`src/rtl/ldpc_pkg.sv`:
```
// Shared constants for the LDPC hard-decision / syndrome stage: code geometry,
// the parity-check matrix stored column-wise, and the control FSM encoding.
package ldpc_pkg;

  localparam int N        = 8;
  localparam int M        = 4;
  localparam int WIDTH    = 8;
  localparam int MAX_ITER = 10;
  localparam int ITER_W   = 7;

  // Column j of H as an M-bit mask. A 1 in bit j of the codeword flips every
  // parity check whose row bit is set in H_COL[j].
  localparam logic [M-1:0] H_COL [N] = '{
    4'b0011, 4'b0101, 4'b1001, 4'b0110,
    4'b1010, 4'b1100, 4'b0111, 4'b1110
  };

  typedef enum logic [1:0] {
    ST_IDLE    = 2'd0,
    ST_COLLECT = 2'd1,
    ST_CHECK   = 2'd2,
    ST_DONE    = 2'd3
  } state_t;

endpackage

```
`src/rtl/ldpc_syndrome_acc.sv`:
```
// Running syndrome accumulator: XORs in the H column of every hard-decided 1.
// A clear together with enable restarts the syndrome from the current sample.
module ldpc_syndrome_acc #(
  parameter int M = 4
) (
  input  logic         clk,
  input  logic         xrst,
  input  logic         clear,
  input  logic         enable,
  input  logic         hard_bit,
  input  logic [M-1:0] col,
  output logic [M-1:0] syn
);

  logic [M-1:0] contrib;

  assign contrib = hard_bit ? col : '0;

  // Accumulate on each accepted sample; clear drops any partial syndrome.
  always_ff @(posedge clk or negedge xrst) begin
    if (!xrst) begin
      syn <= '0;
    end else if (enable) begin
      syn <= (clear ? '0 : syn) ^ contrib;
    end else if (clear) begin
      syn <= '0;
    end
  end

endmodule

```
`src/rtl/ldpc_decision.sv`:
```
// Hard-decision and syndrome check for one LDPC frame of N posterior LLRs.
// Collects N samples (gaps allowed), then checks the syndrome and issues a
// pass/stop decision two cycles after the last sample is accepted.
module ldpc_decision
  import ldpc_pkg::*;
#(
  parameter int N        = ldpc_pkg::N,
  parameter int M        = ldpc_pkg::M,
  parameter int WIDTH    = ldpc_pkg::WIDTH,
  parameter int MAX_ITER = ldpc_pkg::MAX_ITER
) (
  input  logic             clk,
  input  logic             xrst,
  input  logic             i_val,
  input  logic             i_first,
  input  logic [WIDTH-1:0] i_data,
  input  logic [6:0]       i_iter,
  output logic [N-1:0]     o_data,
  output logic             o_val,
  output logic             o_pass,
  output logic             o_stop,
  output logic             o_err
);

  localparam int                       IDX_W      = $clog2(N);
  localparam logic [IDX_W-1:0]         LAST_IDX   = IDX_W'(N - 1);
  localparam logic [6:0]               ITER_LIMIT = 7'(MAX_ITER);
  localparam logic signed [WIDTH-1:0]  LLR_ZERO   = '0;

  state_t state, state_nxt;

  logic [IDX_W-1:0]         idx;
  logic [IDX_W-1:0]         wr_idx;
  logic [6:0]               iter_lat;
  logic [N-1:0]             bits;
  logic [M-1:0]             syn;
  logic [M-1:0]             col;
  logic signed [WIDTH-1:0]  llr;
  logic                     hard_bit;
  logic                     start;
  logic                     take;
  logic                     check;
  logic                     err;

  logic                     vld_p0;
  logic [N-1:0]             data_p0;
  logic                     pass_p0;
  logic                     stop_p0;

  assign llr      = i_data;
  assign hard_bit = (llr < LLR_ZERO);
  assign wr_idx   = start ? '0 : idx;
  assign col      = H_COL[wr_idx];

  // State register.
  always_ff @(posedge clk or negedge xrst) begin
    if (!xrst) begin
      state <= ST_IDLE;
    end else begin
      state <= state_nxt;
    end
  end

  // Next state and per-cycle control strobes.
  always_comb begin
    state_nxt = state;
    start     = 1'b0;
    take      = 1'b0;
    check     = 1'b0;
    err       = 1'b0;
    unique case (state)
      ST_IDLE, ST_DONE: begin
        if (i_val) begin
          if (i_first) begin
            start     = 1'b1;
            state_nxt = ST_COLLECT;
          end else begin
            err = 1'b1;
          end
        end
      end
      ST_COLLECT: begin
        if (i_val) begin
          if (i_first) begin
            start = 1'b1;
            err   = 1'b1;
          end else begin
            take = 1'b1;
            if (idx == LAST_IDX) begin
              state_nxt = ST_CHECK;
            end
          end
        end
      end
      ST_CHECK: begin
        check     = 1'b1;
        err       = i_val;
        state_nxt = ST_DONE;
      end
      default: state_nxt = ST_IDLE;
    endcase
  end

  // Sample index and iteration count latched with sample 0.
  always_ff @(posedge clk or negedge xrst) begin
    if (!xrst) begin
      idx      <= '0;
      iter_lat <= '0;
    end else if (start) begin
      idx      <= IDX_W'(1);
      iter_lat <= i_iter;
    end else if (take && (idx != LAST_IDX)) begin
      idx <= idx + 1'b1;
    end
  end

  // Hard-decision bits, bit j written by sample j; a restart clears the rest.
  always_ff @(posedge clk) begin
    if (start) begin
      bits <= N'(hard_bit);
    end else if (take) begin
      bits[idx] <= hard_bit;
    end
  end

  ldpc_syndrome_acc #(
    .M (M)
  ) u_syn (
    .clk      (clk),
    .xrst     (xrst),
    .clear    (start),
    .enable   (start | take),
    .hard_bit (hard_bit),
    .col      (col),
    .syn      (syn)
  );

  // ---- stage p0: syndrome decision taken in CHECK ----
  always_ff @(posedge clk or negedge xrst) begin
    if (!xrst) begin
      vld_p0 <= 1'b0;
    end else begin
      vld_p0 <= check;
    end
  end

  // Decision data for stage p0.
  always_ff @(posedge clk) begin
    if (check) begin
      data_p0 <= bits;
      pass_p0 <= (syn == '0);
      stop_p0 <= (syn == '0) | (iter_lat >= ITER_LIMIT);
    end
  end

  // ---- output stage: results held until the next decision ----
  always_ff @(posedge clk or negedge xrst) begin
    if (!xrst) begin
      o_val  <= 1'b0;
      o_data <= '0;
      o_pass <= 1'b0;
      o_stop <= 1'b0;
      o_err  <= 1'b0;
    end else begin
      o_val <= vld_p0;
      o_err <= err;
      if (vld_p0) begin
        o_data <= data_p0;
        o_pass <= pass_p0;
        o_stop <= stop_p0;
      end
    end
  end

endmodule

```
`config.mk`:
```
export PLATFORM = ihp-sg13g2
export DESIGN_NAME = ldpc_decision
export DESIGN_NICKNAME = d
export VERILOG_FILES = /design/src/rtl/ldpc_pkg.sv /design/src/rtl/ldpc_syndrome_acc.sv /design/src/rtl/ldpc_decision.sv
export SDC_FILE = /design/constraint.sdc
export NUM_CORES = 1
export LEC_CHECK = 0
export BUFFER_PORTS_ARGS = -buffer_cell sg13g2_buf_2
export CORE_MARGIN = 18
export CORE_UTILIZATION = 47
export DETAILED_ROUTE_END_ITERATION = 8
export PLACE_DENSITY = 0.69
export RECOVER_POWER = 100
export SYNTH_ARGS = -nofsm -noshare
export SYNTH_HDL_FRONTEND = slang
export SYNTH_SLANG_ARGS = --single-unit
```
`constraint.sdc`:
```
create_clock -name clk -period 2.6 [get_ports clk]
set_clock_uncertainty 0.1 [all_clocks]
set_input_delay 0.26 -clock clk [delete_from_list [all_inputs] [get_ports clk]]
set_output_delay 0.26 -clock clk [all_outputs]
set_load 0.03 [all_outputs]
```
==> run summary, run 1 <==
For this design the top-level I/O count stands at 31. The run finished with clean final reports. The share of cells above drive strength 1 came out at around 8%. The initialized floorplan defines 23 standard-cell rows. The hold violation total from the final report is 0.

For this run, design rule violations remaining after detail routing come to 0. The share of the cycle needed by the critical path after routing came out at about 61%. After synthesis the netlist holds a flip-flop and latch count of 46. The effective utilization at floorplan came out at between 40% and 50%. The power density over cell area is 413 mW/mm2. The top cell types in the final layout, fill and taps aside, are dfrbpq_1 (46), mux2_1 (34), buf_1 (29). The distinct cell type count of the synthesized netlist came out at 30. The TritonCTS sink count came out at 46.

The net load switching power is 0.000361 W. The final number of setup-violating endpoints came out at 0. The critical path in this run is classified as register to register. The worst reg2reg path depth is 5. From synthesis to final layout, the design area changed by 11.9%. The count of hold-fix buffers inserted at cts came out at 0. The largest fanout on the critical path is 8. The number of antenna violations at the first check in global routing came out at 0.

The top-area cell type share of the netlist area came out at between 50% and 60%. The number of instances resized during post-cts repair is 0. The number of antenna-violating nets in the routed design came out at 0. The first-pass GRT wire length came out at between 8 and 9 mm. TritonCTS created 9 clock buffers. Setup repair after global routing left no endpoint under its margin. Data arrives at the worst endpoint at around 1.6 ns. At the pin with the least slew margin, the transition time is around 0.31 ns.

For the worst-skew pair, the clock arrives at the later sink with an insertion delay of ~0.22 ns. Measured along the y axis, the die boundary spans approximately 130 um. No sink is reached through more buffers than the 2 on the longest clock path.

In the final design database the tool counted approximately 250 nets. The worst setup path is captured at a register. The floorplan step defined a die boundary enclosing about 0.016 mm2. The number of maximum-capacitance violations is 0. The number of max-fanout violations in the final report came out at 0. Setup total negative slack on the finished layout was measured at 0 ns.

OpenSTA, run right after detailed placement, puts the worst setup slack at 1.16 ns. The total number of vias is about 1.3k. The number of synthesis warnings is 1. The maximum frequency from static timing analysis is about 630 MHz.

The global-route usage over all layers is under 10%. The CTS H-tree depth came out at 3. STA classifies the critical path startpoint as a register.

The clock share of power came out at approximately 16%. Buffers added to address setup during post-CTS repair amount to 0. The routed length per instance is 21.5 um. The count of input and output buffers came out at 22. The die is 126 um wide. The total inserted antenna cells is 0.

The area of the mapped netlist came out at around 0.0038 mm2. The routed wire length came out at between 5 and 6 mm. The power share of the combinational group is roughly 18%. Sequential cells were found to cover 59.2% of the synthesized design area.

The total count of max-transition violations in the final report came out at 0. In this run the static leakage power is approximately 240 nW. The biggest area contributor in the post-synthesis netlist is dfrbpq_1. The normalized max-slew margin is 87.4%.

The number of cells on the worst hold path is 2. The post-synthesis area per instance came out at between 20 and 25 um2. The HPWL reported at the end of detailed placement is 3.87 mm. The number of design-rule violations left by the first detailed-router iteration came out at 55.

Synthesis produced 178 cells. Leaving out fill and tap cells, the most frequent cell in the layout is dfrbpq_1. The number of detailed-route iterations in the first pass came out at 4. For the finished layout, the period the worst path requires is roughly 1.6 ns.

TritonCTS built the clock tree. Internal power comes to ~0.0014 W. The post-layout worst setup margin came out at ~1.0 ns. The required time reported for the critical path endpoint came out at about 2.6 ns. The clock-pin slew on the worst setup and hold paths is ~0.040 ns. The largest net degree at the start of global routing is 9. The completed layout was analyzed and its total power is approximately 0.0018 W.

At the end of routability-driven placement, the weighted congestion stood at around 0.46. VDD sags by at most 1.90 mV. The power share of the sequential group is between 60% and 70%.

The number of global-route vias before repair is 1407. The ratio of routed vias to standard cells came out at 5.73. The path class of the tightest hold or removal check is primary input to register.

By area the synthesized netlist is led by dfrbpq_1 (59%), mux2_1 (16%), o21ai_1 (3.1%). The design received a total of 0 well taps at floorplan. Of the total power, the share spent switching nets is just over 20%. After floorplanning, the core was sized to cover just under 0.008 mm2.

The total overflow left after global routing is 0. The cell at the root of the clock tree is buf_4.
==> metrics by stage <==
| step | std cells | util [%] | cell area (um2) | hold slack, ns |
|---|---|---|---|---|
| floorplan | 195 | - | 3930 | 0.0911 |
| global placement | 224 | 53.2 | 4150 | 0.173 |
| detailed placement | 224 | 53.2 | 4150 | 0.178 |
| CTS | 235 | 55.0 | 4290 | 0.106 |
| global route | 235 | 54.6 | 4260 | 0.0927 |
| finish | 235 | 54.6 | 4260 | 0.117 |
==> cell usage after synthesis (all sizes together) <==
cell type	n
nor4	5
or2	1
xnor2	2
o21ai	13
and3	2
nand3	8
a22oi	1
dfrbpq	46
nor2b	2
buf	9
nand2b	9
inv	5
mux2	34
a221oi	2
and2	8
or3	2
xor2	1
nand4	6
a21oi	5
nor3	1
nor2	8
a21o	1
tiehi	1
nand2	6
==> final timing paths <==
| check | startpoint | to | slack [ns] |
|---|---|---|---|
| setup / recovery | state[0]$_DFFE_PN0P_ | iter_lat[2]$_DFFE_PN0P_ | 1.01 |
| hold / removal | i_val | o_err$_DFF_PN0_ | 0.12 |
| setup reg to reg | state[0]$_DFFE_PN0P_ | iter_lat[2]$_DFFE_PN0P_ | 1.01 |
| hold reg to reg | stop_p0$_DFFE_PP_ | stop_p0$_DFFE_PP_ | 0.19 |
| max in group asynchronous | xrst | iter_lat[5]$_DFFE_PN0P_ | 1.52 |
| min in group asynchronous | xrst | state[0]$_DFFE_PN0P_ | 0.17 |
==> cell type report <==
type / instances / area [um2]
fillers: 422 / 3540
clock buffers: 9 / 131
repair buffers: 38 / 292
inverters: 5 / 27.2
clock inverters: 2 / 10.9
tie cells: 18 / 131
multi-input cells: 117 / 1420
flip-flops and latches: 46 / 2250
==> flip-flops by register name, indices dropped and copies added, names as in the netlist <==
signal	count
bits	8
o_val	1
data_p0	8
iter_lat	6
o_pass	1
o_stop	1
u_syn.syn	4
state	2
pass_p0	1
o_err	1
vld_p0	1
stop_p0	1
o_data	8
idx	3
==> power by group through the flow <==
stage | combinational [W] | sequential, W | clock, W
4_1_cts | 0.000323 | 0.00117 | 0.000286
3_5_place_dp | 0.000322 | 0.00118 | 0
6_report | 0.000322 | 0.00117 | 0.000273
2_1_floorplan | 0.000267 | 0.00117 | 0
3_3_place_gp | 0.000317 | 0.00118 | 0
5_1_grt | 0.000358 | 0.00118 | 0.000313
==> cells by family (layout without fill, tap and decap cells) <==
family	after synthesis	in the layout	synth area share [%]
and+or+nand+nor	58	58	14.4
DFF	46	46	59.2
muxes	34	34	16.2
AOI/OAI and AO/OA	22	22	5.67
buffers and inverters	14	54	3.24
xor gates and xnor gates	3	3	1.14
other	1	18	0.191
==> layer usage <==
| layer | track usage, % | routed length [um] | vias up |
|---|---|---|---|
| Metal5 | 0 | 0 | - |
| Metal2 | 11.4 | 2680 | 569 |
| Metal1 | - | - | 763 |
| Metal4 | 0 | 84 | 0 |
| Metal3 | 7.98 | 2280 | 15 |
==> worst max-delay path, stage by stage (launching register included) <==
cell and delay, ns:
dfrbpq_1 0.28, nand2b_1 0.19, inv_1 0.16, nor2_1 0.28, buf_1 0.26, mux2_1 0.20
No activity file was read; power rests on OpenSTA's default activity.
==> run 2, diff against run 1 <==
--- a/config.mk
+++ b/config.mk
@@ -5,11 +5,12 @@
 export SDC_FILE = /design/constraint.sdc
 export NUM_CORES = 1
 export LEC_CHECK = 0
+export ABC_AREA = 1
 export BUFFER_PORTS_ARGS = -buffer_cell sg13g2_buf_2
 export CORE_MARGIN = 18
 export CORE_UTILIZATION = 47
 export DETAILED_ROUTE_END_ITERATION = 8
-export PLACE_DENSITY = 0.69
+export PLACE_DENSITY = 0.72
 export RECOVER_POWER = 100
 export SYNTH_ARGS = -nofsm -noshare
 export SYNTH_HDL_FRONTEND = slang
==> constraint.sdc (replaced) <==
create_clock -name clk -period 1.45 [get_ports clk]
set_clock_uncertainty 0.1 [all_clocks]
set_input_delay 0.145 -clock clk [delete_from_list [all_inputs] [get_ports clk]]
set_output_delay 0.145 -clock clk [all_outputs]
set_load 0.03 [all_outputs]
==> run summary, run 2 <==
Status: finished clean (unchanged). The die outline area came out at 0.0156 mm2 (was 0.0159 mm2). Leading post-synthesis cells by instance count: dfrbpq_1 (46), mux2_1 (20), nand2_1 (20), o21ai_1 (18), inv_1 (17) (was dfrbpq_1 (46), mux2_1 (34), o21ai_1 (13)). The worst flop-to-flop path startpoint is state[0]$_DFFE_PN0P_ (unchanged).

The post-synthesis area per instance is 19.5 um2 (was 21.4 um2). The effective utilization at floorplan is 48.2% (was 48.8%). The arrival time reported for the critical path endpoint was 1.22 ns (was 1.59 ns). The number of antenna-violating nets in the routed design is 0 (unchanged). The number of instances resized during post-cts repair came out at 0 (unchanged). The number of synthesis warnings was 1 (unchanged). The tapcell count came out at 0 (unchanged). The largest fanout on the critical path came out at 8 (unchanged).

The die height was 125 um (was 126 um). The chip width is 125 um (was 126 um). The normalized max-slew margin came out at 89.1% (was 87.4%).

The critical hold path startpoint was i_val (unchanged). The I/O pin total is 31 (unchanged). The number of global-route vias before repair came out at 1415 (was 1407). The final number of setup-violating endpoints is 0 (unchanged).

The number of core rows came out at 23 (unchanged). The cell type with the highest aggregate area in the netlist is dfrbpq_1 (unchanged). The routability-driven placement congestion ratio came to 0.436 (was 0.458). The layout-stage area growth over the synthesis result is 14.7% (was 11.9%). The most instantiated library cell after synthesis is dfrbpq_1 (unchanged). Largest registers ranked by flip-flop count: bits: 8 flops, data_p0: 8 flops, o_data: 8 flops (unchanged). The gate count after technology mapping came out at 190 (was 178). The most common cell after layout, fill and taps aside is dfrbpq_1 (unchanged). The share of cells above drive strength 1 came out at 11.1% (was 8.09%).

The total inserted antenna cells is 0 (unchanged). Commonest cells after routing, fill and taps aside: dfrbpq_1 (46), buf_1 (24), nand2_1 (22) (was dfrbpq_1 (46), mux2_1 (34), buf_1 (29)). The count of input and output buffers is 22 (unchanged).

The synthesized flop and latch total is 46 (unchanged). The type of element capturing the critical path is a register (unchanged). The actual slew at the worst max-slew pin came to 0.274 ns (was 0.315 ns).

The largest net degree at the start of global routing is 9 (unchanged). The final-layout fill cell count is 419 (was 422). The clock insertion delay at the later pin of the skew report came out at 0.23 ns (was 0.22 ns). The maximum frequency from static timing analysis was 822 MHz (was 630 MHz). The CTS H-tree depth is 3 (unchanged). The routed wire length was 4.98 mm (was 5.04 mm). The worst setup path startpoint is state[0]$_DFFE_PN0P_ (unchanged). The aggregate global routing overflow is 0 (unchanged). The number of design-rule violations left by the first detailed-router iteration is 54 (was 55). The cell leakage power is 235 nW (was 242 nW).

The power density over cell area is 868 mW/mm2 (was 413 mW/mm2). The final sum of negative setup slack is 0 ns (unchanged). The total count of max-transition violations in the final report is 0 (unchanged). The HPWL reported at the end of detailed placement was 3.84 mm (was 3.87 mm). The number of detailed-route iterations in the first pass was 4 (unchanged). The utilization of the core after routing is 55.3% (was 54.6%). The TritonCTS sink count is 46 (unchanged).

Unrepaired setup endpoints after global routing: false (unchanged). The number of buffers inserted during clock tree synthesis is 9 (unchanged). The final critical path time including I/O delays and setup came out at 1.22 ns (was 1.59 ns).

The hold violation total from the final report is 0 (unchanged). Dominant cells by area after synthesis: dfrbpq_1 (61%), mux2_1 (9.8%), o21ai_1 (4.4%) (was dfrbpq_1 (59%), mux2_1 (16%), o21ai_1 (3.1%)). The number of antenna violations at the first check in global routing is 0 (unchanged). The TritonCTS clock tree is built (unchanged). The sequential share of the synthesized area came out at 60.9% (was 59.2%). The placeable core area is 0.00768 mm2 (was 0.00780 mm2). The count of hold-fix buffers inserted at cts came out at 1 (was 0). The top-area cell type share of the netlist area is 60.9% (was 59.2%). The total number of vias was 1384 (was 1347). The global-route usage over all layers came out at 4.71% (was 4.75%). The ratio of routed vias to standard cells came out at 5.47 (was 5.73). The cell at the root of the clock tree is buf_4 (unchanged).

The most common flop cell mapped by yosys was dfrbpq_1 (unchanged). The count of nets after finishing came out at 272 (was 254). The type of the worst min-delay path is primary input to register (unchanged). The area of the mapped netlist came out at 0.00370 mm2 (was 0.00381 mm2). The remaining routing DRC violations came out at 0 (unchanged). The total setup buffers inserted after CTS came to 0 (unchanged).

The share of the cycle needed by the critical path after routing was 83.9% (was 61.0%). The first-pass GRT wire length came out at 8.18 mm (was 8.24 mm). The required time reported for the critical path endpoint came out at 1.46 ns (was 2.61 ns). The clock tree buffer depth is 2 (unchanged). The distinct cell type count of the synthesized netlist is 25 (was 30). The clock-pin slew on the worst setup and hold paths was 0.04 ns (about the same). The category of the critical setup timing path is register to register (unchanged).

The number of maximum-capacitance violations came out at 0 (unchanged). The maximum vdd ir drop is 4.39 mV (was 1.90 mV). The routed length per instance was 19.7 um (was 21.5 um). The critical path startpoint category is a register (unchanged). The number of max-fanout violations in the final report is 0 (unchanged).
-- run 2: cell types whose count changed in the layout (fill, tap and decap cells not counted), moves of 7 or more --
cell,before,now
and2_1,8,1
a21oi_1,5,14
nand2_1,6,22
mux2_1,34,20
inv_1,7,19
nand2b_1,9,1
-- run 2: metal layers --
layer / vias to the layer above / track usage (%) / wire length, um
Metal1: 788 / - / -
Metal2: 590 / 12.6 / 2900
Metal3: 6 / 6.97 / 2060
Metal4: 0 / 0 / 14
Metal5: - / 0 / 0
-- run 2: logic make-up after synthesis --
logic type	after synthesis	synth area share [%]
other	1	0.196
flip-flops	46	60.9
AO/OA/AOI/OAI	34	8.58
multiplexers	20	9.80
buffers and inverters	24	4.90
XOR/XNOR	3	1.18
AND/OR/NAND/NOR	62	14.5
-- run 2: layout make-up --
class	count	area [um2]	area share, %
flip-flops and latches	46	2250	53.1
repair buffers	40	363	8.55
multi-input cells	119	1250	29.4
tie cells	18	131	3.08
inverters	19	111	2.61
clock buffers	9	131	3.08
clock inverters	2	10.9	0.256
-- run 2: path summary, 6_finish.rpt --
| kind | slack (ns) | endpoint | cells past startpoint |
|---|---|---|---|
| min in group asynchronous | 0.13 | idx[0]$_DFFE_PN0P_ | 1 |
| setup / recovery | 0.23 | u_syn.syn[1]$_DFF_PN0_ | 7 |
| hold reg to reg | 0.19 | bits[7]$_SDFFE_PP0P_ | 2 |
| hold / removal | 0.01 | o_err$_DFF_PN0_ | 3 |
| max in group asynchronous | 0.81 | o_pass$_DFFE_PN0P_ | 2 |
| setup reg to reg | 0.23 | u_syn.syn[1]$_DFF_PN0_ | 7 |
-- run 2: stage by stage --
step / cells / total power, W / setup slack, ns / area (um2) / hold WS [ns]
final: 253 / 0.00369 / 0.234 / 4250 / 0.0136
after global routing: 253 / 0.00387 / 0.104 / 4250 / 0.0134
after CTS: 248 / 0.00374 / 0.273 / 4200 / 0.000923
after detailed placement: 236 / 0.00325 / 0.285 / 4040 / 0.183
after global placement: 236 / 0.00323 / 0.302 / 4040 / 0.176
after floorplan: 207 / 0.00302 / 0.466 / 3820 / 0.125
-- run 2: critical path, cell delays in order (launching register included) --
cell and delay [ns]:
dfrbpq_1 0.20, inv_4 0.04, nand2_1 0.11, nand2_2 0.09, buf_2 0.12, buf_1 0.20, nand2_1 0.11, xor2_1 0.11
-- run 2: power by group --
group	internal (W)	switching, W
registers	0.00226	0.000147
logic	0.000338	0.000454
clock network	0.000232	0.000257
==> run 3, diff against run 2 <==
==> constraint.sdc (replaced) <==
create_clock -name clk -period 1.1 [get_ports clk]
set_clock_uncertainty 0.1 [all_clocks]
set_input_delay 0.11 -clock clk [delete_from_list [all_inputs] [get_ports clk]]
set_output_delay 0.11 -clock clk [all_outputs]
set_load 0.03 [all_outputs]
==> run summary, run 3 (same netlist as run 2, synthesis figures left out) <==
The power share of the combinational group was 23.4% (was 21.5%). The remaining routing DRC violations came out at 0 (unchanged). The number of global-route vias before repair is 1421 (was 1415). The global-route usage over all layers was 4.65% (was 4.71%). The die outline area is 0.0156 mm2 (unchanged).

The internal portion of total power came out at 0.00381 W (was 0.00283 W). The hold violation total from the final report came out at 0 (unchanged). The final number of setup-violating endpoints is 0 (unchanged).

The cell at the root of the clock tree is buf_4 (unchanged). The critical path startpoint category is a register (unchanged). The clock share of power is 13.1% (was 13.3%). The number of detailed-route iterations in the first pass is 4 (unchanged). The net load switching power came out at 0.00118 W (was 0.000858 W). The CTS H-tree depth came to 3 (unchanged). The ratio of routed vias to standard cells is 5.34 (was 5.47). The number of antenna violations at the first check in global routing was 0 (unchanged). Unrepaired setup endpoints after global routing: true (was false). The fraction of power spent switching nets came out at 23.6% (was 23.3%).

The delay of the slowest critical-path stage came out at 0.21 ns (was 0.20 ns). The routability-driven placement congestion ratio came to 0.436 (unchanged). The number of core rows came out at 23 (unchanged). The number of design-rule violations left by the first detailed-router iteration is 44 (was 54). The largest net degree at the start of global routing came out at 9 (unchanged).

The worst setup path startpoint is state[0]$_DFFE_PN0P_ (unchanged). The final sum of negative setup slack came to 0 ns (unchanged). The clock tree buffer depth came out at 2 (unchanged). The maximum vdd ir drop came out at 5.03 mV (was 4.39 mV). Largest registers ranked by flip-flop count: bits: 8 flops, data_p0: 8 flops, o_data: 8 flops (unchanged).

The TritonCTS clock tree was built (unchanged). The effective utilization at floorplan is 48.2% (unchanged). The critical path depth is 8 (was 7).

The TritonCTS sink count came to 46 (unchanged). The number of antenna-violating nets in the routed design came out at 0 (unchanged). The normalized max-slew margin came to 91.2% (was 89.1%). The most common cell type on the critical path is nand2_2 (was nand2_1).

The number of max-fanout violations in the final report is 0 (unchanged). The share of cells above drive strength 1 is 14.6% (was 11.1%). The count of input and output buffers came out at 22 (unchanged). The placeable core area is 0.00768 mm2 (unchanged). The terminus of the critical flop-to-flop path is u_syn.syn[2]$_DFF_PN0_ (was u_syn.syn[1]$_DFF_PN0_). The tapcell count is 0 (unchanged).

The layout-stage area growth over the synthesis result came out at 19.6% (was 14.7%). The total inserted antenna cells came out at 0 (unchanged). The chip width is 125 um (unchanged). The most common cell after layout, fill and taps aside is dfrbpq_1 (unchanged). The clock insertion delay at the later pin of the skew report came out at 0.22 ns (was 0.23 ns). The worst reg-to-reg setup slack came out at 0.02 ns (was 0.23 ns).

The standard cell with the maximum stage delay on the critical path is dfrbpq_2 (was dfrbpq_1). The type of element capturing the critical path was a register (unchanged). The clock-pin slew on the worst setup and hold paths came to 0.05 ns (was 0.04 ns). The worst slack after detailed placement is 0.0335 ns (was 0.285 ns).

The number of maximum-capacitance violations came out at 0 (unchanged). The worst reg2reg path depth came out at 8 (was 7). The category of the critical setup timing path is register to register (unchanged).

The cell leakage power came out at 229 nW (was 235 nW). The routed length per instance was 19.6 um (was 19.7 um). The aggregate global routing overflow came out at 0 (unchanged).

The actual slew at the worst max-slew pin was 0.220 ns (was 0.274 ns). The cell area after layout came to 0.00443 mm2 (was 0.00425 mm2). The first-pass GRT wire length is 8.16 mm (was 8.18 mm). The post-layout worst setup margin came out at 0.0184 ns (was 0.234 ns). The final critical path time including I/O delays and setup came out at 1.08 ns (was 1.22 ns).

The total number of vias is 1427 (was 1384). The type of the worst min-delay path was primary input to register (unchanged). The number of buffers inserted during clock tree synthesis came out at 9 (unchanged).

The worst setup path endpoint was u_syn.syn[2]$_DFF_PN0_ (was u_syn.syn[1]$_DFF_PN0_). The total count of max-transition violations in the final report came out at 0 (unchanged). The power density over cell area came out at 1130 mW/mm2 (was 868 mW/mm2). The die height is 125 um (unchanged). The worst flop-to-flop path startpoint is state[0]$_DFFE_PN0P_ (unchanged). The sum of internal, switching and leakage power was 0.00498 W (was 0.00369 W). The power share of the sequential group is 63.5% (was 65.2%).

The share of the cycle needed by the critical path after routing came to 98.3% (was 83.9%). The I/O pin total came out at 31 (unchanged). Status: finished clean (unchanged). The maximum frequency from static timing analysis came out at 925 MHz (was 822 MHz). Commonest cells after routing, fill and taps aside: dfrbpq_1 (44), buf_1 (34), nand2_1 (20), mux2_1 (20) (was dfrbpq_1 (46), buf_1 (24), nand2_1 (22)). The count of nets after finishing came to 286 (was 272).

The placement-stage cell area came out at 0.00412 mm2 (was 0.00404 mm2). Cells along the critical path: inv_4 -> nor2_2 -> buf_1 -> nand2_2 -> a21oi_2 -> nand2_2 -> xor2_1 -> nor2_1 (was inv_4 -> nand2_1 -> nand2_2 -> buf_2 -> buf_1 -> nand2_1 -> xor2_1). The HPWL reported at the end of detailed placement is 3.85 mm (was 3.84 mm).

The dominant delay contributor by cell family on the critical path is simple AND/OR/NAND/NOR gates (was buffers and inverters). The buffers plus inverters on the worst setup path came out at 2 (was 3). The largest fanout on the critical path is 6 (was 8).

The arrival time reported for the critical path endpoint came to 1.08 ns (was 1.22 ns). The required time reported for the critical path endpoint was 1.10 ns (was 1.46 ns). The routed wire length is 5.23 mm (was 4.98 mm).
run 3: cell types whose count changed in the layout (fill, tap and decap cells not counted), moves of 2 or more:
cell	change
buf_1	+10
a21oi_1	-2
a21oi_2	+2
buf_8	+2
dfrbpq_1	-2
dfrbpq_2	+2
nand2_1	-2
nand2_2	+2
run 3: timing repair:
item | in CTS | in global routing
hold buffers | 7 | 0
setup endpoints to repair | 0 | 7
resized for setup | 0 | 8
setup buffers | 0 | 5
hold endpoints to repair | 7 | 0
run 3: how the worst min path moves through the flow:
| stage | start | to | slack, ns | cells after the start |
|---|---|---|---|---|
| finish | i_data[7] | bits[7]$_SDFFE_PP0P_ | 0.03 | 3 |
| global route | i_data[7] | bits[7]$_SDFFE_PP0P_ | 0.02 | 3 |
| CTS | xrst | o_data[0]$_DFFE_PN0P_ | 0.03 | 1 |
| detailed placement | vld_p0$_DFF_PN0_ | o_val$_DFF_PN0_ | 0.18 | 0 |
| global placement | vld_p0$_DFF_PN0_ | o_val$_DFF_PN0_ | 0.17 | 0 |
| floorplan | xrst | idx[0]$_DFFE_PN0P_ | 0.11 | 0 |
run 3: metrics by stage:
stage / hold slack, ns / utilization, % / instances
4_1_cts: 0.0272 / 57.0 / 262
6_report: 0.0346 / 57.7 / 267
2_1_floorplan: 0.107 / - / 207
3_3_place_gp: 0.172 / 53.7 / 244
3_5_place_dp: 0.175 / 53.7 / 244
5_1_grt: 0.0233 / 57.7 / 267
run 3: cell type report:
type	count	area, um2
clock buffers	9	131
clock inverters	2	10.9
fillers	397	3250
inverters	19	112
multi-input cells	119	1270
flip-flops and latches	46	2260
tie cells	18	131
repair buffers	54	513
run 3: power by group through the flow:
stage	Clock, W	Combinational, W	Sequential [W]
3_5_place_dp	0	0.00115	0.00320
3_3_place_gp	0	0.00113	0.00319
2_1_floorplan	0	0.000701	0.00328
4_1_cts	0.000670	0.00117	0.00317
5_1_grt	0.000724	0.00129	0.00320
6_report	0.000651	0.00117	0.00316
run 3: metal layers:
metal   wire length, um  up-vias  track usage (%)
Metal5                0        -                0
Metal4               11        0                0
Metal3             2160        8             6.86
Metal2             3060      606             12.5
Metal1                -      813                -
run 3: worst reg2reg max path, stage by stage (launching register included):
cell	delay, ns
dfrbpq_2	0.21
inv_4	0.04
nor2_2	0.07
buf_1	0.09
nand2_2	0.08
a21oi_2	0.15
nand2_2	0.07
xor2_1	0.10
nor2_1	0.05
